This run uses the IHP SG13G2 PDK with a modified .lib file. The gates' delay, capacitance and power values were changed, so the results differ from those of the original IHP SG13G2. The other PDK files (.lef, .gds, wire RC) are unchanged.

**config.mk**
```make
export PLATFORM = ihp-sg13g2
export DESIGN_NAME = qtree_update_ctrl
export DESIGN_NICKNAME = d
export VERILOG_FILES = /design/src/rtl/qtree_pkg.sv /design/src/rtl/qtree_inflight_cnt.sv /design/src/rtl/qtree_update_ctrl.sv
export SDC_FILE = /design/constraint.sdc
export NUM_CORES = 1
export LEC_CHECK = 0
export BUFFER_PORTS_ARGS = -buffer_cell sg13g2_buf_2
export CORE_MARGIN = 24
export CORE_UTILIZATION = 45
export CTS_CLUSTER_SIZE = 6
export DETAILED_ROUTE_END_ITERATION = 16
export LIB_FILES = /design/modified/sg13g2_stdcell_typ_1p20V_25C.lib
export PLACE_DENSITY = 0.82
export SLEW_MARGIN = 0
export SYNTH_ARGS = -nofsm -noshare
export SYNTH_HDL_FRONTEND = slang
export SYNTH_SLANG_ARGS = --single-unit
```
**constraint.sdc**
```tcl
create_clock -name clk_i -period 1.3 [get_ports clk_i]
set_input_delay 0 -clock clk_i [delete_from_list [all_inputs] [get_ports clk_i]]
set_output_delay 0 -clock clk_i [all_outputs]
set_load 0.02 [all_outputs]
```
**src/rtl/qtree_pkg.sv**
```systemverilog
// Shared types for the quadtree lookup pipeline and its update controller.
package qtree_pkg;

   localparam int unsigned QTREE_KEY_WIDTH      = 16;
   localparam int unsigned QTREE_RAM_ADDR_WIDTH = 8;
   localparam int unsigned QTREE_LEVEL_W        = 2;

   // One node key and the {l,m,r} triple held in each level RAM word.
   typedef logic [QTREE_KEY_WIDTH-1:0] level_data_t;

   typedef struct packed {
      level_data_t l;
      level_data_t m;
      level_data_t r;
   } level_ram_data_t;

   // Update sequencer states.
   typedef enum logic [1:0] {
      IDLE  = 2'd0,
      DRAIN = 2'd1,
      WRITE = 2'd2,
      GUARD = 2'd3
   } upd_state_t;

   // One registered level-RAM write: broadcast address/data plus target level.
   typedef struct packed {
      logic [QTREE_RAM_ADDR_WIDTH-1:0] addr;
      level_ram_data_t                 data;
      logic [QTREE_LEVEL_W-1:0]        level;
   } mm_wr_t;

   // True when a host-supplied level index addresses an existing level.
   function automatic logic level_in_range(input int unsigned level,
                                           input int unsigned level_cnt);
      return level < level_cnt;
   endfunction

endpackage

```
**src/rtl/qtree_inflight_cnt.sv**
```systemverilog
// Saturating up/down count of lookups currently inside the qtree levels.
module qtree_inflight_cnt #(
   parameter  int unsigned MAX   = 32,
   localparam int unsigned CNT_W = $clog2(MAX + 1)
) (
   input  logic             clk_i,
   input  logic             rst_i,
   input  logic             inc_i,
   input  logic             dec_i,
   output logic [CNT_W-1:0] cnt_o,
   output logic             at_max_o,
   output logic             underflow_o
);

   localparam logic [CNT_W-1:0] CNT_MAX = CNT_W'(MAX);
   localparam logic [CNT_W-1:0] CNT_ONE = CNT_W'(1);

   logic [CNT_W-1:0] cnt_q, cnt_d;

   // Next count: simultaneous inc/dec cancel; clamp at both ends, flag a retire at zero.
   always_comb begin
      cnt_d       = cnt_q;
      underflow_o = 1'b0;
      if (inc_i && !dec_i) begin
         if (cnt_q != CNT_MAX) begin
            cnt_d = cnt_q + CNT_ONE;
         end
      end else if (dec_i && !inc_i) begin
         if (cnt_q == '0) begin
            underflow_o = 1'b1;
         end else begin
            cnt_d = cnt_q - CNT_ONE;
         end
      end
   end

   // Count register.
   always_ff @(posedge clk_i) begin
      if (rst_i) begin
         cnt_q <= '0;
      end else begin
         cnt_q <= cnt_d;
      end
   end

   assign cnt_o    = cnt_q;
   assign at_max_o = (cnt_q == CNT_MAX);

endmodule

```
**src/rtl/qtree_update_ctrl.sv**
```systemverilog
// Quiesces lookup traffic, drains the qtree levels and streams host writes into the level RAMs.
module qtree_update_ctrl
   import qtree_pkg::*;
#(
   parameter  int unsigned LEVEL_CNT      = 4,
   parameter  int unsigned KEY_WIDTH      = QTREE_KEY_WIDTH,
   parameter  int unsigned RAM_ADDR_WIDTH = QTREE_RAM_ADDR_WIDTH,
   parameter  int unsigned INFLIGHT_MAX   = 32,
   localparam int unsigned LEVEL_W        = $clog2(LEVEL_CNT),
   localparam int unsigned CNT_W          = $clog2(INFLIGHT_MAX + 1)
) (
   input  logic                      clk_i,
   input  logic                      rst_i,
   input  logic                      lkp_valid_i,
   output logic                      lkp_ready_o,
   output logic                      pipe_in_valid_o,
   input  logic                      pipe_out_valid_i,
   input  logic                      upd_valid_i,
   output logic                      upd_ready_o,
   input  logic [LEVEL_W-1:0]        upd_level_i,
   input  logic [RAM_ADDR_WIDTH-1:0] upd_addr_i,
   input  logic [KEY_WIDTH*3-1:0]    upd_data_i,
   input  logic                      upd_last_i,
   output logic [RAM_ADDR_WIDTH-1:0] mm_ram_addr_o,
   output logic [KEY_WIDTH*3-1:0]    mm_ram_data_o,
   output logic [LEVEL_CNT-1:0]      mm_ram_write_o,
   output logic                      busy_o,
   output logic [CNT_W-1:0]          inflight_o,
   output logic                      err_o
);

   localparam int unsigned RAM_DATA_W = $bits(level_ram_data_t);

   upd_state_t state_q, state_d;
   mm_wr_t     wr_q, wr_d;
   logic       wr_vld_q, wr_vld_d;
   logic       err_q, err_d;
   logic       upd_acc;
   logic       lvl_ok;
   logic       cnt_at_max;
   logic       cnt_underflow;

   qtree_inflight_cnt #(
      .MAX (INFLIGHT_MAX)
   ) u_inflight_cnt (
      .clk_i       (clk_i),
      .rst_i       (rst_i),
      .inc_i       (pipe_in_valid_o),
      .dec_i       (pipe_out_valid_i),
      .cnt_o       (inflight_o),
      .at_max_o    (cnt_at_max),
      .underflow_o (cnt_underflow)
   );

   // Sequencer: lookups flow only in IDLE, and an offered update blocks them in the same cycle.
   always_comb begin
      state_d     = state_q;
      lkp_ready_o = 1'b0;
      upd_ready_o = 1'b0;
      case (state_q)
         IDLE: begin
            lkp_ready_o = ~upd_valid_i & ~cnt_at_max;
            if (upd_valid_i) begin
               state_d = DRAIN;
            end
         end
         DRAIN: begin
            if (inflight_o == '0) begin
               state_d = WRITE;
            end
         end
         WRITE: begin
            upd_ready_o = 1'b1;
            if (upd_valid_i && upd_last_i) begin
               state_d = GUARD;
            end
         end
         GUARD: begin
            state_d = IDLE;
         end
         default: begin
            state_d = IDLE;
         end
      endcase
   end

   assign pipe_in_valid_o = lkp_valid_i & lkp_ready_o;
   assign busy_o          = (state_q != IDLE);
   assign upd_acc         = upd_valid_i & upd_ready_o;
   assign lvl_ok          = level_in_range(32'(upd_level_i), LEVEL_CNT);

   // Write capture: each accepted beat is registered; bad levels raise the sticky error instead of a strobe.
   always_comb begin
      wr_d     = wr_q;
      wr_vld_d = 1'b0;
      err_d    = err_q | cnt_underflow;
      if (upd_acc) begin
         wr_d.addr  = QTREE_RAM_ADDR_WIDTH'(upd_addr_i);
         wr_d.data  = RAM_DATA_W'(upd_data_i);
         wr_d.level = QTREE_LEVEL_W'(upd_level_i);
         wr_vld_d   = lvl_ok;
         if (!lvl_ok) begin
            err_d = 1'b1;
         end
      end
   end

   // Strobe decode from the write register, one cycle after beat acceptance.
   always_comb begin
      mm_ram_write_o = '0;
      for (int unsigned n = 0; n < LEVEL_CNT; n++) begin
         mm_ram_write_o[n] = wr_vld_q && (32'(wr_q.level) == n);
      end
   end

   // State, write register and error flag; reset drops any strobe still pending.
   always_ff @(posedge clk_i) begin
      if (rst_i) begin
         state_q  <= IDLE;
         wr_q     <= '0;
         wr_vld_q <= 1'b0;
         err_q    <= 1'b0;
      end else begin
         state_q  <= state_d;
         wr_q     <= wr_d;
         wr_vld_q <= wr_vld_d;
         err_q    <= err_d;
      end
   end

   assign mm_ram_addr_o = RAM_ADDR_WIDTH'(wr_q.addr);
   assign mm_ram_data_o = (KEY_WIDTH * 3)'(wr_q.data);
   assign err_o         = err_q;

endmodule
```
**ihp-sg13g2_excerpts/config.mk**
```make
# Excerpt of ihp-sg13g2/config.mk
# The design's config.mk overrides what is set with ?=.
export DONT_USE_CELLS += \
sg13g2_lgcp_1 \
sg13g2_sighold \
sg13g2_slgcp_1 \
sg13g2_dfrbp_2
export IO_PLACER_V ?= Metal2
export IO_PLACER_H ?= Metal3
export CORE_MARGIN ?= 17.5
export PLACE_DENSITY ?= 0.65
export MIN_ROUTING_LAYER    ?= Metal2
export MAX_ROUTING_LAYER    ?= Metal5
```
**ihp-sg13g2_excerpts/tech.lef**
```lef
# Excerpt of ihp-sg13g2/lef/sg13g2_tech.lef
LAYER Metal2
  TYPE ROUTING ;
  DIRECTION VERTICAL ;
  PITCH 0.48 ;
  WIDTH 0.20 ;
END Metal2
LAYER Metal3
  TYPE ROUTING ;
  DIRECTION HORIZONTAL ;
  PITCH 0.42 ;
  WIDTH 0.20 ;
END Metal3
LAYER Metal4
  TYPE ROUTING ;
  DIRECTION VERTICAL ;
  PITCH 0.48 ;
  WIDTH 0.20 ;
END Metal4
LAYER Metal5
  TYPE ROUTING ;
  DIRECTION HORIZONTAL ;
  PITCH 0.42 ;
  WIDTH 0.20 ;
END Metal5
# Excerpt of ihp-sg13g2/lef/sg13g2_stdcell.lef
SITE CoreSite
  CLASS CORE ;
  SIZE 0.48 BY 3.78 ;
END CoreSite
```
**ihp-sg13g2_excerpts/setRC.tcl**
```tcl
# Excerpt of ihp-sg13g2/setRC.tcl
# Resistance in kohm and capacitance in pF, per um of wire. Final timing uses extracted values instead.
set_layer_rc -layer Metal2 -resistance 2.53519E-03 -capacitance 1.69121E-04
set_layer_rc -layer Metal3 -resistance 1.54329E-03 -capacitance 1.82832E-04
set_layer_rc -layer Metal4 -resistance 6.31424E-04 -capacitance 1.66454E-04
set_layer_rc -layer Metal5 -resistance 6.84051E-04 -capacitance 8.57431E-05
set_wire_rc -signal -resistance 2.07259E-03 -capacitance 1.73072E-04
set_wire_rc -clock -resistance 2.48603E-03 -capacitance 1.44812E-04
```
**ihp-sg13g2_excerpts/modified/cells.lib**
```liberty
/* modified .lib: these are not the original PDK's values */
/* An excerpt, not the whole library; the values are the modified ones that the flow read. Cells:
   for some kinds of gate, the type with the most instances after synthesis of the first run. It
   also covers part of the worst setup path after layout of the first run. Delay tables are given
   for some arcs of that path, cut to the rows and columns near its slews and loads. Where several
   tables fit an arc's edges, the slowest sets its delay; tables that set no delay on this path are
   left out. The other tables are samples, cut to their first index points. Everything else is left
   out. */
/* /design/modified/sg13g2_stdcell_typ_1p20V_25C.lib (modified) */
library (sg13g2_stdcell_typ_1p20V_25C) {
  delay_model : table_lookup;
  capacitive_load_unit (1,pf);
  leakage_power_unit : "1pW";
  time_unit : "1ns";
  voltage_unit : "1V";
  nom_voltage : 1.2;
  power_lut_template (POWER_7x7ds1) {
    variable_1 : input_transition_time;
    variable_2 : total_output_net_capacitance;
  }
  lu_table_template (TIMING_DELAY_7x7ds1) {
    variable_1 : input_net_transition;
    variable_2 : total_output_net_capacitance;
  }
  power_lut_template (passive_POWER_7x1ds1) {
    variable_1 : input_transition_time;
  }
  cell (sg13g2_a21oi_1) {
    area : 9.072;
    cell_leakage_power : 122.49;
    pin (Y) {
      direction : "output";
      function : "!((A1*A2)+B1)";
    }
    pin (A1) {
      direction : "input";
      capacitance : 0.00283308;
      rise_capacitance : 0.00280676;
      fall_capacitance : 0.0028594;
    }
    pin (A2) {
      direction : "input";
      capacitance : 0.00286652;
      rise_capacitance : 0.00291007;
      fall_capacitance : 0.00282297;
    }
    pin (B1) {
      direction : "input";
      capacitance : 0.00270559;
      rise_capacitance : 0.00277187;
      fall_capacitance : 0.00263932;
    }
  }
  cell (sg13g2_a22oi_1) {
    area : 10.8486;
    pin (Y) {
      direction : "output";
      function : "!((A1*A2)+(B1*B2))";
      timing () {
        related_pin : "B1";
        timing_sense : negative_unate;
        timing_type : combinational;
        when : "(A1 * !A2)";
        cell_rise (TIMING_DELAY_7x7ds1) {
          index_1 ("0.0186, 0.0966, 0.174");
          index_2 ("0.001, 0.0234");
          values ( \
            "0.0592927, 0.196856", \
            "0.0910973, 0.234236", \
            "0.112791, 0.270019" \
          );
        }
      }
    }
    pin (A1) {
      direction : "input";
      capacitance : 0.00291739;
      rise_capacitance : 0.00289574;
      fall_capacitance : 0.00293905;
    }
    pin (A2) {
      direction : "input";
      capacitance : 0.00290995;
      rise_capacitance : 0.00295824;
      fall_capacitance : 0.00286167;
    }
    pin (B1) {
      direction : "input";
      capacitance : 0.0028556;
      rise_capacitance : 0.00298455;
      fall_capacitance : 0.00272666;
    }
    pin (B2) {
      direction : "input";
      capacitance : 0.00283447;
      rise_capacitance : 0.00289406;
      fall_capacitance : 0.00277488;
    }
  }
  cell (sg13g2_and2_1) {
    area : 9.072;
    cell_leakage_power : 262.835;
    pin (X) {
      direction : "output";
      function : "(A*B)";
    }
    pin (A) {
      direction : "input";
      capacitance : 0.00233916;
      rise_capacitance : 0.00234082;
      fall_capacitance : 0.00233748;
    }
    pin (B) {
      direction : "input";
      capacitance : 0.00233323;
      rise_capacitance : 0.00238234;
      fall_capacitance : 0.00228412;
    }
  }
  cell (sg13g2_and3_2) {
    area : 12.7008;
    pin (X) {
      direction : "output";
      function : "(A*B*C)";
      timing () {
        related_pin : "B";
        timing_sense : positive_unate;
        timing_type : combinational;
        cell_rise (TIMING_DELAY_7x7ds1) {
          index_1 ("0.0186, 0.0966, 0.174, 0.3294");
          index_2 ("0.001, 0.0468");
          values ( \
            "0.111406, 0.19324", \
            "0.141297, 0.223497", \
            "0.165121, 0.248674", \
            "0.202403, 0.289224" \
          );
        }
      }
    }
    pin (A) {
      direction : "input";
      capacitance : 0.0023501;
      rise_capacitance : 0.00234667;
      fall_capacitance : 0.00235353;
    }
    pin (B) {
      direction : "input";
      capacitance : 0.00232204;
      rise_capacitance : 0.00236516;
      fall_capacitance : 0.00227892;
    }
    pin (C) {
      direction : "input";
      capacitance : 0.00232561;
      rise_capacitance : 0.00237908;
      fall_capacitance : 0.00227214;
    }
  }
  cell (sg13g2_buf_1) {
    area : 7.2576;
    cell_leakage_power : 145.618;
    pin (X) {
      direction : "output";
      function : "A";
      timing () {
        related_pin : "A";
        timing_sense : positive_unate;
        timing_type : combinational;
        cell_rise (TIMING_DELAY_7x7ds1) {
          index_1 ("0.0186, 0.0966");
          index_2 ("0.001, 0.0234, 0.039");
          values ( \
            "0.0392637, 0.0910989, 0.125524", \
            "0.0655497, 0.11789, 0.152371" \
          );
        }
      }
      internal_power () {
        related_pin : "A";
        rise_power (POWER_7x7ds1) {
          index_1 ("0.0186, 0.0966");
          index_2 ("0.001, 0.0234");
          values ( \
            "0.00411438, 0.00440958", \
            "0.003919, 0.00416096" \
          );
        }
      }
    }
    pin (A) {
      direction : "input";
      capacitance : 0.00176544;
      rise_capacitance : 0.00178833;
      fall_capacitance : 0.00174256;
    }
  }
  cell (sg13g2_dfrbpq_1) {
    area : 48.9888;
    cell_leakage_power : 898.508;
    pin (Q) {
      direction : "output";
      function : "IQ";
      timing () {
        related_pin : "CLK";
        timing_sense : non_unate;
        timing_type : rising_edge;
        cell_fall (TIMING_DELAY_7x7ds1) {
          index_1 ("0.0186, 0.0966");
          index_2 ("0.0234, 0.039");
          values ( \
            "0.209118, 0.243731", \
            "0.246853, 0.281603" \
          );
        }
      }
    }
    pin (CLK) {
      direction : "input";
      capacitance : 0.00196647;
      rise_capacitance : 0.00210824;
      fall_capacitance : 0.00180108;
      internal_power () {
        rise_power (passive_POWER_7x1ds1) {
          index_1 ("0.0186, 0.0966, 0.174");
          values ( \
            "0.00729089, 0.00703593, 0.00705335" \
          );
        }
      }
    }
    pin (D) {
      direction : "input";
      capacitance : 0.00100793;
      rise_capacitance : 0.00100077;
      fall_capacitance : 0.0010151;
    }
    pin (RESET_B) {
      direction : "input";
      capacitance : 0.00361153;
      rise_capacitance : 0.00361858;
      fall_capacitance : 0.00360565;
    }
    ff (IQ,IQN) {
      clear : "RESET_B'";
      clocked_on : "CLK";
      next_state : "D";
    }
  }
  cell (sg13g2_inv_1) {
    area : 5.4432;
    cell_leakage_power : 68.0435;
    pin (Y) {
      direction : "output";
      function : "!(A)";
      timing () {
        related_pin : "A";
        timing_sense : negative_unate;
        timing_type : combinational;
        cell_rise (TIMING_DELAY_7x7ds1) {
          index_1 ("0.0186, 0.0966");
          index_2 ("0.001, 0.0234");
          values ( \
            "0.0250889, 0.103574", \
            "0.0485967, 0.155402" \
          );
        }
      }
    }
    pin (A) {
      direction : "input";
      capacitance : 0.00255203;
      rise_capacitance : 0.00259809;
      fall_capacitance : 0.00250598;
    }
  }
  cell (sg13g2_mux2_1) {
    area : 18.144;
    cell_leakage_power : 362.118;
    pin (X) {
      direction : "output";
      function : "(!S*A0)+(S*A1)";
      timing () {
        related_pin : "S";
        timing_sense : negative_unate;
        timing_type : combinational;
        when : "(A0 * !A1)";
        cell_fall (TIMING_DELAY_7x7ds1) {
          index_1 ("0.0966, 0.174");
          index_2 ("0.001, 0.0234");
          values ( \
            "0.20467, 0.283216", \
            "0.229987, 0.308392" \
          );
        }
      }
    }
    pin (A0) {
      direction : "input";
      capacitance : 0.00291958;
      rise_capacitance : 0.00296416;
      fall_capacitance : 0.00287498;
    }
    pin (A1) {
      direction : "input";
      capacitance : 0.00302884;
      rise_capacitance : 0.00307325;
      fall_capacitance : 0.00298444;
    }
    pin (S) {
      direction : "input";
      capacitance : 0.00530283;
      rise_capacitance : 0.00535142;
      fall_capacitance : 0.00525423;
    }
  }
  cell (sg13g2_nand2_1) {
    area : 7.2576;
    cell_leakage_power : 86.9328;
    pin (Y) {
      direction : "output";
      function : "!(A*B)";
      timing () {
        related_pin : "A";
        timing_sense : negative_unate;
        timing_type : combinational;
        cell_rise (TIMING_DELAY_7x7ds1) {
          index_1 ("0.0186, 0.0966, 0.174");
          index_2 ("0.001, 0.0234");
          values ( \
            "0.0172657, 0.0660138", \
            "0.0332163, 0.0984299", \
            "0.0411763, 0.124114" \
          );
        }
      }
      internal_power () {
        related_pin : "B";
        rise_power (POWER_7x7ds1) {
          index_1 ("0.0186, 0.0966, 0.174");
          index_2 ("0.001, 0.0234, 0.039");
          values ( \
            "0.00163043, 0.00175375, 0.00173312", \
            "0.00150292, 0.00163996, 0.00164431", \
            "0.00160016, 0.00158842, 0.00161944" \
          );
        }
      }
    }
    pin (A) {
      direction : "input";
      capacitance : 0.00213559;
      rise_capacitance : 0.00216645;
      fall_capacitance : 0.00210472;
    }
    pin (B) {
      direction : "input";
      capacitance : 0.00220381;
      rise_capacitance : 0.00229106;
      fall_capacitance : 0.00211655;
    }
  }
  cell (sg13g2_nor2_1) {
    area : 7.2576;
    cell_leakage_power : 155.067;
    pin (Y) {
      direction : "output";
      function : "!(A+B)";
    }
    pin (A) {
      direction : "input";
      capacitance : 0.0031319;
      rise_capacitance : 0.00310255;
      fall_capacitance : 0.00316126;
    }
    pin (B) {
      direction : "input";
      capacitance : 0.00300663;
      rise_capacitance : 0.00308255;
      fall_capacitance : 0.0029307;
    }
  }
  cell (sg13g2_nor3_2) {
    area : 16.3296;
    pin (Y) {
      direction : "output";
      function : "!(A+B+C)";
      timing () {
        related_pin : "B";
        timing_sense : negative_unate;
        timing_type : combinational;
        cell_rise (TIMING_DELAY_7x7ds1) {
          index_1 ("0.0186, 0.0966, 0.174");
          index_2 ("0.001, 0.0468");
          values ( \
            "0.0504641, 0.210128", \
            "0.06961, 0.232821", \
            "0.0809679, 0.253246" \
          );
        }
      }
    }
    pin (A) {
      direction : "input";
      capacitance : 0.00593248;
      rise_capacitance : 0.00586473;
      fall_capacitance : 0.00600023;
    }
    pin (B) {
      direction : "input";
      capacitance : 0.00592435;
      rise_capacitance : 0.00592265;
      fall_capacitance : 0.00592604;
    }
    pin (C) {
      direction : "input";
      capacitance : 0.00573901;
      rise_capacitance : 0.00591544;
      fall_capacitance : 0.00556256;
    }
  }
  cell (sg13g2_o21ai_1) {
    area : 9.072;
    cell_leakage_power : 191.226;
    pin (Y) {
      direction : "output";
      function : "!((A1+A2)*B1)";
      timing () {
        related_pin : "A1";
        timing_sense : negative_unate;
        timing_type : combinational;
        cell_fall (TIMING_DELAY_7x7ds1) {
          index_1 ("0.0186, 0.0966, 0.174");
          index_2 ("0.001, 0.0234");
          values ( \
            "0.0653432, 0.199351", \
            "0.103229, 0.248943", \
            "0.126739, 0.29088" \
          );
        }
      }
    }
    pin (A1) {
      direction : "input";
      capacitance : 0.00300068;
      rise_capacitance : 0.00308312;
      fall_capacitance : 0.00291824;
    }
    pin (A2) {
      direction : "input";
      capacitance : 0.00297313;
      rise_capacitance : 0.00313951;
      fall_capacitance : 0.00280676;
    }
    pin (B1) {
      direction : "input";
      capacitance : 0.00285657;
      rise_capacitance : 0.00293666;
      fall_capacitance : 0.00277648;
    }
  }
  cell (sg13g2_or2_2) {
    area : 10.8864;
    cell_leakage_power : 257.222;
    pin (X) {
      direction : "output";
      function : "(A+B)";
      timing () {
        related_pin : "A";
        timing_sense : positive_unate;
        timing_type : combinational;
        cell_rise (TIMING_DELAY_7x7ds1) {
          index_1 ("0.0186, 0.0966");
          index_2 ("0.001, 0.0468");
          values ( \
            "0.0505988, 0.105022", \
            "0.0821727, 0.13718" \
          );
        }
      }
    }
    pin (A) {
      direction : "input";
      capacitance : 0.00184207;
      rise_capacitance : 0.00183328;
      fall_capacitance : 0.00185086;
    }
    pin (B) {
      direction : "input";
      capacitance : 0.00171272;
      rise_capacitance : 0.00175202;
      fall_capacitance : 0.00167341;
    }
  }
  cell (sg13g2_tiehi) {
    area : 7.2576;
    cell_leakage_power : 74.3246;
    pin (L_HI) {
      direction : "output";
      function : "1";
    }
  }
}
```
Results with the modified .lib:
### The excerpt's cells in the synthesized netlist of the first run

Cells by type:

| library cell | number | area (sq um) |
|---|---|---|
| nand2_1 | 121 | 878.2 |
| buf_1 | 82 | 595.1 |
| dfrbpq_1 | 68 | 3,331.2 |
| a21oi_1 | 63 | 571.5 |
| nor2_1 | 16 | 116.1 |
| o21ai_1 | 7 | 63.5 |
| mux2_1 | 6 | 108.9 |
| a22oi_1 | 6 | 65.1 |
| and2_1 | 5 | 45.4 |
| inv_1 | 4 | 21.8 |
| nor3_2 | 2 | 32.7 |
| or2_2 | 1 | 10.9 |
| tiehi | 1 | 7.3 |
| other types (10) | 30 | 292.1 |
| total | 412 | 6,139.7 |

### Slew, load and delay along the final worst setup path of the first run

Loads are pin plus wire capacitance. Wire resistance can move a delay away from a plain table lookup.

| launch | value |
|---|---|
| path kind | reg-to-reg |
| launch clock arrival | 0.2245 ns |

Arcs:

| library cell | timing arc | transitions | input wire delay (ns) | input slew (ns) | load capacitance (pF) | cell delay (ns) |
|---|---|---|---|---|---|---|
| dfrbpq_1 | CLK->Q | rise->fall | 0.0000 | 0.0218 | 0.0336 | 0.2332 |
| nor3_2 | B->Y | fall->rise | 0.0001 | 0.1084 | 0.0270 | 0.1645 |
| and3_2 | B->X | rise->rise | 0.0005 | 0.1568 | 0.0324 | 0.2167 |
| o21ai_1 | A1->Y | rise->fall | 0.0003 | 0.0841 | 0.0057 | 0.1271 |
| a22oi_1 | B1->Y | fall->rise | 0.0001 | 0.0805 | 0.0072 | 0.1236 |
| mux2_1 | S->X | rise->fall | 0.0001 | 0.1075 | 0.0027 | 0.2141 |

| end of the path | value |
|---|---|
| data arrival time | 1.3048 ns |
| data required time | 1.4047 ns |
| path slack | 0.0999 ns |

Results with the modified .lib:
==> metrics.md, run 1 <==
| Metric | Value |
|---|---|
| Via count | 3191 |
| Dpl hpwl | 11.32 mm |
| Clock Pin Slew Worst Setup and Hold Paths | 0.02 ns |
| RSZ-0062 raised after global routing | false |
| Pleak | 437.9 nW |
| I/O Pins | 135 |
| Post-route cell area | 8967 sq um |
| CTS tree | done |
| Placed insts | 564 |
| GRT Metal3 Usage | 9.928% |
| Failing checks | max-fanout violations |
| Pre-CTS setup slack | 0.08247 ns |
| Clock latency at the later pin of the worst-skew pair | 0.23 ns |
| Floorplan row count | 30 |
| Chip height | 164.8 um |
| RePlAce Congestion | 0.5248 |
| Critical Path End Type | flip-flop |
| Status | finished, violations left |
| Drt initial violations | 180 |
| Layout Nets | 707 |
| Vias in the first global route | 3289 |
| Crit path arrival time | 1.30 ns |
| Final hold vios | 0 |
| CP startpoint kind | flip-flop |
| Congestion Overflow GR | 0 |
| Clock Skew | 0.002525 ns |
| Drc violations | 0 |
| Cell Area, Synth | 6140 sq um |
| Port Buffer Count | 134 |
| Max FO, Critical Path | 8 |
| Netlist cell types | 23 |
| Slew Viols, Final | 0 |
| Total GRT Usage | 7.570% |
| Largest net degree at the start of global routing | 17 |
| First-pass GRT wire length | 22.57 mm |
| Drt pass-1 iters | 4 |
| Min-delay worst type | in2reg |
| Core area | 13230 sq um |
| Worst VDD drop | 0.007529 V |
| Diode count | 0 |
| Setup TNS | 0 ns |
| Post-synthesis cell count | 412 |
| H-tree levels | 4 |
| Post-Layout Cell Count | 653 |
| Peak Freq | 0.8333 GHz |
| Layout overhead on the synthesized area | 46.04% |
| Avg Inst Size Synth | 14.90 sq um |
| TritonCTS Buffers | 17 |
| Pwr per Cell Area | 516.4 nW/um^2 |
| Global Route Metal2 Usage | 21.66% |
| Clk buf depth | 2 |
| FF+latch count, synth | 68 |
| Rel. slew slack | 92.79% |
| WL/cell | 23.19 um |
| Sw Ratio | 27.27% |
| Post-route clock period utilization | 92.32% |
| Vias/cell | 4.887 |
| Worst-Margin Slew | 0.1807 ns |
| ANT nets after route | 0 |
| Layout cell share with drive strength beyond 1 | 25.88% |
| Initial core utilization | 46.42% |
| Net Sw Power | 1.263 mW |
| Tapcells | 0 |
| Seq/Total Area, Yosys | 54.26% |
| Final setup viols | 0 |
| Reg power frac | 47.4% |
| Max-fanout violation count | 1 |
| Clk network pwr share | 27.6% |
| Synthesis Warnings | 1 |
| Buffer count from post-CTS setup fixing | 0 |
| Setup ws final | 0.09989 ns |
| Max-cap viol count | 0 |
| CP required | 1.40 ns |
| Post-DP Area | 7486 sq um |
| Sink Count | 68 |
| Layer with the highest usage | Metal2 |
| Logic gate share of total power | 25.1% |
| Minimum clock period after layout | 1.200 ns |
| Die extent in x | 164.8 um |
| Int Pwr | 3.367 mW |
| Die ar. | 27160 sq um |
| Total wire length | 15.14 mm |
| Antenna violations before repair | 0 |
| WS Path Type | reg2reg |
| Core Util, Final | 67.79% |
| Root buf cell | buf_4 |
| Routing usage on Metal4 | 0.08436% |
[flip-flops by register name (all words and copies together) (netlist names)]
register,count
wr_q,2
mm_ram_addr_o,8
mm_ram_data_o,48
err_o,1
u_inflight_cnt.cnt_o,6
state_q,2
wr_vld_q,1
[timing repair]
| item | in CTS | in global routing |
|---|---|---|
| hold endpoints to repair | 59 | 0 |
| setup endpoints to repair | 0 | 1 |
| hold buffers | 60 | 0 |
| resized for setup | 0 | 1 |
[power by group through the flow]
stage	clock [mW]	sequential (mW)	combinational, mW
2_1_floorplan	0	2.21	0.701
3_3_place_gp	0	2.19	1.03
3_5_place_dp	0	2.20	1.06
4_1_cts	1.32	2.19	1.15
5_1_grt	1.40	2.21	1.29
6_report	1.28	2.19	1.16
[placed cells by master, fill, tap and decap left out]
cell type / count
a21oi_1: 63
a22oi_1: 6
and2_1: 5
and3_1: 3
and3_2: 1
buf_1: 33
buf_2: 147
buf_4: 1
buf_8: 16
dfrbpq_1: 68
dlygate4sd3_1: 60
inv_1: 4
mux2_1: 6
nand2_1: 121
nand2_2: 1
nand2b_1: 2
nand3_1: 5
nand4_1: 1
nor2_1: 16
nor2b_1: 11
nor3_1: 3
nor3_2: 2
nor4_1: 1
o21ai_1: 7
or2_1: 1
or2_2: 1
tiehi: 68
[critical path: stages (launching register included)]
cell and delay (ns):
dfrbpq_1 0.23, nor3_2 0.16, and3_2 0.22, o21ai_1 0.13, a22oi_1 0.12, mux2_1 0.21
[per-stage QoR]
stage / hold WS (ns) / power, mW
after floorplan: 0.07210 / 2.916
after global placement: 0.1452 / 3.221
after detailed placement: 0.1487 / 3.263
after CTS: 0.01169 / 4.664
after global routing: 0.01618 / 4.906
final: 0.02608 / 4.631
[cell families after synthesis]
family | Yosys count | share of synthesized area, %
AOI/OAI and AO/OA | 76 | 11.40
buffers and inverters | 87 | 10.20
DFF | 68 | 54.26
muxes | 6 | 1.773
other | 1 | 0.1182
and+or+nand+nor | 174 | 22.25
[area by class of cell]
cell class	count	area, sq um
Clock buffer	29	500.8
Timing Repair Buffer	228	2444
Inverter	4	21.77
Fill cell	648	4260
Sequential cell	68	3331
Tie cell	68	493.5
Multi-Input combinational cell	256	2175
[synthesized netlist by cell type]
cell type,number,share of area (%)
a21oi_1,63,9.3
a22oi_1,6,1.1
and2_1,5,0.74
and3_1,4,0.83
buf_1,82,9.7
buf_2,1,0.15
dfrbpq_1,68,54
inv_1,4,0.35
mux2_1,6,1.8
nand2_1,121,14
nand2_2,1,0.18
nand2b_1,2,0.30
nand3_1,5,0.74
nand4_1,1,0.18
nor2_1,16,1.9
nor2b_1,11,1.6
nor3_1,3,0.44
nor3_2,2,0.53
nor4_1,1,0.18
o21ai_1,7,1.0
or2_1,1,0.15
or2_2,1,0.18
tiehi,1,0.12
[final timing paths]
check,from,end,slack [ns],cells past startpoint
setup / recovery,u_inflight_cnt.cnt_o[1]$_SDFFE_PP0P_,u_inflight_cnt.cnt_o[4]$_SDFFE_PP0P_,0.1,5
hold / removal,pipe_out_valid_i,err_o$_SDFF_PP0_,0.03,4
setup reg to reg,u_inflight_cnt.cnt_o[1]$_SDFFE_PP0P_,u_inflight_cnt.cnt_o[4]$_SDFFE_PP0P_,0.1,5
hold reg to reg,mm_ram_data_o[30]$_SDFFE_PP0P_,mm_ram_data_o[30]$_SDFFE_PP0P_,0.27,2
[routing by layer]
metal   vias up  wire length (um)
Metal1     1740                 -
Metal2     1396              9059
Metal3       55              5784
Metal4        0               300
Metal5        -                 0
Power figures use the tool's default switching activity.
==> run 2: changes to the inputs <==
--- a/config.mk
+++ b/config.mk
@@ -11,7 +11,7 @@
 export CTS_CLUSTER_SIZE = 6
 export DETAILED_ROUTE_END_ITERATION = 16
 export LIB_FILES = /design/modified/sg13g2_stdcell_typ_1p20V_25C.lib
-export PLACE_DENSITY = 0.82
+export PLACE_DENSITY = 0.85
 export SLEW_MARGIN = 0
 export SYNTH_ARGS = -nofsm -noshare
 export SYNTH_HDL_FRONTEND = slang
==> constraint.sdc (replaced) <==
create_clock -name clk_i -period 1 [get_ports clk_i]
set_input_delay 0 -clock clk_i [delete_from_list [all_inputs] [get_ports clk_i]]
set_output_delay 0 -clock clk_i [all_outputs]
set_load 0.02 [all_outputs]
Results with the modified .lib:
==> metrics.md, run 2 (same netlist as run 1, synthesis figures left out) <==
| Metric | Value |
|---|---|
| Status | finished, violations left |
| Failing checks | max-fanout violations, negative setup slack |
| Clock latency at the later pin of the worst-skew pair | 0.23 ns (about the same) |
| Layout fillers | 622 (-4.0%) |
| Slowest stage delay, CP | 0.21 ns (-0.02 ns) |
| Worst Setup SP | u_inflight_cnt.cnt_o[0]$_SDFFE_PP0P_ |
| Vias/cell | 5.061 (+3.6%) |
| Final setup viols | 6 (+6) |
| Post-Layout Cell Count | 691 (+5.8%) |
| R2R Setup Slk | -0.07 ns (-0.17 ns) |
| Critical path, cell by cell | nor3_2, buf_2, and3_2, buf_2, buf_8, nand2_2, a22oi_1, mux2_1 |
| Layout cell share with drive strength beyond 1 | 29.52% (+3.6 points) |
| Slew Viols, Final | 0 (unchanged) |
| Post-route cell area | 9404 sq um (+4.9%) |
| Minimum clock period after layout | 1.072 ns (-0.1283 ns) |
| CP required | 1.11 ns (-0.29 ns) |
| Rel. slew slack | 94.18% (+1.4 points) |
| RePlAce Congestion | 0.5357 (+2.1%) |
| Chip height | 164.8 um (unchanged) |
| Drt initial violations | 273 (+52%) |
| Max-fanout violation count | 1 (unchanged) |
| Worst VDD drop | 0.01799 V (+140%) |
| Pleak | 413.3 nW (-5.6%) |
| Post-route clock period utilization | 107.2% (+15 points) |
| Crit-path slowest cell | mux2_1 |
| Dpl hpwl | 12.37 mm (+9.3%) |
| Initial core utilization | 46.42% (unchanged) |
| Crit path arrival time | 1.18 ns (-0.12 ns) |
| Root buf cell | buf_4 |
| Diode count | 0 (unchanged) |
| Clk buf depth | 2 (unchanged) |
| Most frequent cell on the critical path | buf_2 |
| Die ar. | 27160 sq um (unchanged) |
| Largest net degree at the start of global routing | 17 (unchanged) |
| Worst-Margin Slew | 0.1460 ns (-0.03468 ns) |
| First-pass GRT wire length | 25.11 mm (+11%) |
| RSZ-0062 raised after global routing | true |
| Via count | 3497 (+9.6%) |
| I/O Pins | 135 (unchanged) |
| CTS tree | done |
| ANT nets after route | 0 (unchanged) |
| Critical path endpoint | u_inflight_cnt.cnt_o[5]$_SDFFE_PP0P_ |
| Drt pass-1 iters | 4 (unchanged) |
| Sink Count | 68 (unchanged) |
| Final hold vios | 0 (unchanged) |
| FF/Latch Area | 3344 sq um (+0.38%) |
| TritonCTS Buffers | 17 (unchanged) |
| Most frequent cells in the layout | 157 x buf_2, 120 x nand2_1, 68 x tiehi |
| Layout overhead on the synthesized area | 53.16% |
| Total wire length | 17.15 mm (+13%) |
| FF-to-FF End | u_inflight_cnt.cnt_o[5]$_SDFFE_PP0P_ |
| Peak Freq | 0.9330 GHz (+12%) |
| Congestion Overflow GR | 0 (unchanged) |
| CP startpoint kind | flip-flop |
| Area taken by multi-input logic gates | 2219 sq um (+2.0%) |
| Most common library cell in the layout ignoring fill and taps | buf_2 |
| Max FFs per register | 48 (unchanged) |
| Vias in the first global route | 3498 (+6.4%) |
| Critical Path End Type | flip-flop |
| Port Buffer Count | 134 (unchanged) |
| Total GRT Usage | 8.439% (+0.87 points) |
| Max FO, Critical Path | 6 (-2) |
| WS Path Type | reg2reg |
| WHS Path Cells | 3 (-1) |
| Floorplan row count | 30 (unchanged) |
| Core area | 13230 sq um (unchanged) |
| Setup ws final | -0.07177 ns (-0.1717 ns) |
| H-tree levels | 4 (unchanged) |
| Pwr per Cell Area | 678.8 nW/um^2 (+31%) |
| Placed insts | 582 (+3.2%) |
| Post-DP Area | 7640 sq um (+2.1%) |
| Max-cap viol count | 0 (unchanged) |
| Die extent in x | 164.8 um (unchanged) |
| Tapcells | 0 (unchanged) |
| Worst r2r path cells | 8 (+3) |
| Fin Hold WS | 0.02827 ns (+0.002192 ns) |
| Min-delay worst type | in2reg |
| WL/cell | 24.81 um (+7.0%) |
| R2R Path Start | u_inflight_cnt.cnt_o[0]$_SDFFE_PP0P_ |
| Clock Pin Slew Worst Setup and Hold Paths | 0.02 ns (about the same) |
| Clock Skew | 0.002934 ns (+0.0004093 ns) |
| Drc violations | 0 (unchanged) |
| Layout Nets | 742 (+5.0%) |
| Antenna violations before repair | 0 (unchanged) |
==> run 2: area by class of cell <==
type                            instances  share of cell area, %
Sequential cell                        68                  35.56
Timing Repair Buffer                  263                  29.81
Inverter                                4                 0.2315
Tie cell                               68                  5.248
Multi-Input combinational cell        256                  23.60
Clock buffer                           32                  5.557
==> run 2: worst min-delay path by stage <==
stage                                          end        startpoint  slack, ns
global placement    mm_ram_data_o[14]$_SDFFE_PP0P_    upd_data_i[14]       0.14
global route                      err_o$_SDFF_PP0_             rst_i       0.03
CTS                               err_o$_SDFF_PP0_  pipe_out_valid_i      0.002
finish                            err_o$_SDFF_PP0_             rst_i       0.03
detailed placement   mm_ram_data_o[6]$_SDFFE_PP0P_     upd_data_i[6]       0.15
floorplan                          pipe_in_valid_o       lkp_valid_i       0.08
==> run 2: timing repair <==
action / 4_1_cts / 5_1_grt
setup buffers: 10 / 7
hold endpoints to repair: 59 / 0
setup endpoints to repair: 15 / 45
resized for setup: 8 / 23
hold buffers: 60 / 0
pin swaps: 13 / 11
==> run 2: power breakdown <==
part | switching (mW) | internal [mW] | total (mW)
registers | 0.103 | 2.71 | 2.82
clock network | 0.657 | 1.05 | 1.70
logic | 1.05 | 0.812 | 1.86
total | 1.81 | 4.57 | 6.38
==> run 2: per-layer routing <==
layer / share of wire [%] / GRT usage, % / vias to the layer above / routed length, um
Metal5: 0 / 0 / - / 0
Metal4: 5.0 / 0.5399 / 0 / 855
Metal3: 36 / 10.69 / 125 / 6174
Metal2: 59 / 24.19 / 1556 / 10120
Metal1: - / - / 1816 / -
==> run 2: worst max-delay path: cells and delay by family (launching register included) <==
family	cells	cell delay [ns]
AOI/OAI and AO/OA	1	0.10
DFF	1	0.18
and+or+nand+nor	3	0.26
muxes	1	0.21
buffers and inverters	3	0.19
==> run 2: metrics by stage <==
step	util, %	setup WS [ns]	TNS, ns	power, mW
6_report	71.10	-0.07177	-0.3530	6.384
5_1_grt	71.10	-0.1339	-0.9196	6.759
4_1_cts	69.78	-0.008980	-0.01204	6.274
3_5_place_dp	57.76	-0.07024	-0.3108	4.368
3_3_place_gp	57.76	-0.001713	-0.001713	4.282
2_1_floorplan	-	-0.03738	-0.1460	3.816
==> run 3: changes to the inputs <==
--- a/config.mk
+++ b/config.mk
@@ -12,6 +12,7 @@
 export DETAILED_ROUTE_END_ITERATION = 16
 export LIB_FILES = /design/modified/sg13g2_stdcell_typ_1p20V_25C.lib
 export PLACE_DENSITY = 0.85
+export RECOVER_POWER = 25
 export SLEW_MARGIN = 0
 export SYNTH_ARGS = -nofsm -noshare
 export SYNTH_HDL_FRONTEND = slang
Results with the modified .lib:
==> metrics.md, run 3 (same netlist as run 1, synthesis figures left out) <==
| Metric | Value |
|---|---|
| Status | finished, violations left |
| Failing checks | max-fanout violations, negative setup slack |
| WL/cell | 24.76 um (-0.24%) |
| WS Path Type | reg2reg |
| Critical Path End Type | flip-flop |
| Logic gate share of total power | 29.1% (about the same) |
| Diode count | 0 (unchanged) |
| Layout overhead on the synthesized area | 52.22% |
| CP startpoint kind | flip-flop |
| TritonCTS Buffers | 17 (unchanged) |
| Int Pwr | 4.560 mW (-0.26%) |
| Most frequent cells in the layout | 125 x buf_2, 120 x nand2_1, 86 x buf_1 |
| Max FFs per register | 48 (unchanged) |
| Port Buffer Count | 134 (unchanged) |
| Total GRT Usage | 8.439% (unchanged) |
| Slew Viols, Final | 0 (unchanged) |
| Reg power frac | 44.2% (about the same) |
| Post-Layout Cell Count | 691 (unchanged) |
| Net Sw Power | 1.811 mW (about the same) |
| Initial core utilization | 46.42% (unchanged) |
| CP required | 1.11 ns (about the same) |
| Peak Freq | 0.9332 GHz (about the same) |
| Placed insts | 582 (unchanged) |
| Setup ws final | -0.07157 ns (+0.0001943 ns) |
| Crit path arrival time | 1.18 ns (about the same) |
| Dpl hpwl | 12.37 mm (unchanged) |
| Sw Ratio | 28.42% (+0.053 points) |
| Pwr Total | 6.372 mW (-0.19%) |
| Pwr per Cell Area | 681.8 nW/um^2 (+0.43%) |
| Via count | 3484 (-0.37%) |
| Final hold vios | 0 (unchanged) |
| Post-route clock period utilization | 107.2% (about the same) |
| Clk network pwr share | 26.8% (about the same) |
| Max FO, Critical Path | 6 (unchanged) |
| Drt pass-1 iters | 4 (unchanged) |
| Clock latency at the later pin of the worst-skew pair | 0.23 ns (about the same) |
| Most frequent cell on the critical path | buf_2 |
| Crit-path slowest cell | mux2_1 |
| Die extent in x | 164.8 um (unchanged) |
| Congestion Overflow GR | 0 (unchanged) |
| Sink Count | 68 (unchanged) |
| Layout fillers | 644 (+3.5%) |
| Drt initial violations | 227 (-17%) |
| Fin Hold WS | 0.02783 ns (-0.0004387 ns) |
| I/O Pins | 135 (unchanged) |
| Rel. slew slack | 94.18% (about the same) |
| Core area | 13230 sq um (unchanged) |
| Clock Pin Slew Worst Setup and Hold Paths | 0.02 ns (about the same) |
| ANT nets after route | 0 (unchanged) |
| Max-cap viol count | 0 (unchanged) |
| Min-delay worst type | in2reg |
| RePlAce Congestion | 0.5357 (unchanged) |
| RSZ-0062 raised after global routing | true |
| Vias/cell | 5.042 (-0.37%) |
| Tapcells | 0 (unchanged) |
| Clk buf depth | 2 (unchanged) |
| Vias in the first global route | 3498 (unchanged) |
| Die ar. | 27160 sq um (unchanged) |
| Layout cell share with drive strength beyond 1 | 24.89% (-4.6 points) |
| First-pass GRT wire length | 25.11 mm (unchanged) |
| Slowest stage delay, CP | 0.21 ns (about the same) |
| Pleak | 411.6 nW (-0.41%) |
| Critical path, cell by cell | nor3_2, buf_2, and3_2, buf_2, buf_8, nand2_2, a22oi_1, mux2_1 |
| Minimum clock period after layout | 1.072 ns (-0.0001943 ns) |
| Most common library cell in the layout ignoring fill and taps | buf_2 |
| Layout Nets | 742 (unchanged) |
| Root buf cell | buf_4 |
| Clock Skew | 0.002762 ns (-0.0001723 ns) |
| Worst VDD drop | 0.01798 V (about the same) |
| Chip height | 164.8 um (unchanged) |
| Final setup viols | 6 (unchanged) |
| CTS tree | done |
| Floorplan row count | 30 (unchanged) |
| Antenna violations before repair | 0 (unchanged) |
| H-tree levels | 4 (unchanged) |
| Drc violations | 0 (unchanged) |
| Worst-Margin Slew | 0.1461 ns (+0.00001359 ns) |
| Max-fanout violation count | 1 (unchanged) |
| Largest net degree at the start of global routing | 17 (unchanged) |
| Total wire length | 17.11 mm (-0.24%) |
run 3: critical path, delay by kind of cell (launching register included):
kind                   cells  cell delay (ns)
AOI/OAI and AO/OA          1             0.10
DFF                        1             0.18
buffers and inverters      3             0.19
and+or+nand+nor            3             0.26
muxes                      1             0.21
run 3: worst paths after layout:
| kind | slack (ns) | depth (start not counted) | from | end |
|---|---|---|---|---|
| worst max-delay path | -0.07 | 8 | u_inflight_cnt.cnt_o[0]$_SDFFE_PP0P_ | u_inflight_cnt.cnt_o[5]$_SDFFE_PP0P_ |
| worst min-delay path | 0.03 | 3 | rst_i | err_o$_SDFF_PP0_ |
| worst max register to register | -0.07 | 8 | u_inflight_cnt.cnt_o[0]$_SDFFE_PP0P_ | u_inflight_cnt.cnt_o[5]$_SDFFE_PP0P_ |
| worst min register to register | 0.27 | 2 | mm_ram_data_o[6]$_SDFFE_PP0P_ | mm_ram_data_o[6]$_SDFFE_PP0P_ |
run 3: layer usage:
layer,wire [um],global-route usage [%],vias up
Metal1,-,-,1814
Metal4,779,0.5399,0
Metal5,0,0,-
Metal3,6149,10.69,123
Metal2,10180,24.19,1547
run 3: final cells by class:
type,count,area (sq um),area share [%]
Timing Repair Buffer,263,2745,29.37
Sequential cell,68,3344,35.78
Clock buffer,32,522.5,5.591
Tie cell,68,493.5,5.281
Multi-Input combinational cell,256,2219,23.74
Inverter,4,21.77,0.2330
run 3: per-stage QoR:
stage                     utilization (%)  setup slack, ns    TNS, ns  area (sq um)
final                               70.66         -0.07157    -0.3545          9346
after global placement              57.76        -0.001713  -0.001713          7640
after global routing                70.66          -0.1339    -0.9196          9346
after floorplan                         -         -0.03738    -0.1460          6661
after detailed placement            57.76         -0.07024    -0.3108          7640
after CTS                           69.78        -0.008980   -0.01204          9230
run 3: what timing repair did:
item	in CTS	in global routing
setup endpoints to repair	15	45
hold buffers	60	0
setup buffers	10	7
resized for setup	8	23
hold endpoints to repair	59	0
pin swaps	13	11
run 3: power by group through the flow:
stage	sequential (mW)	combinational, mW	clock [mW]
after floorplan	2.89	0.923	0
after global placement	2.81	1.47	0
after detailed placement	2.83	1.53	0
after CTS	2.81	1.71	1.75
after global routing	2.84	2.04	1.86
final	2.82	1.85	1.70
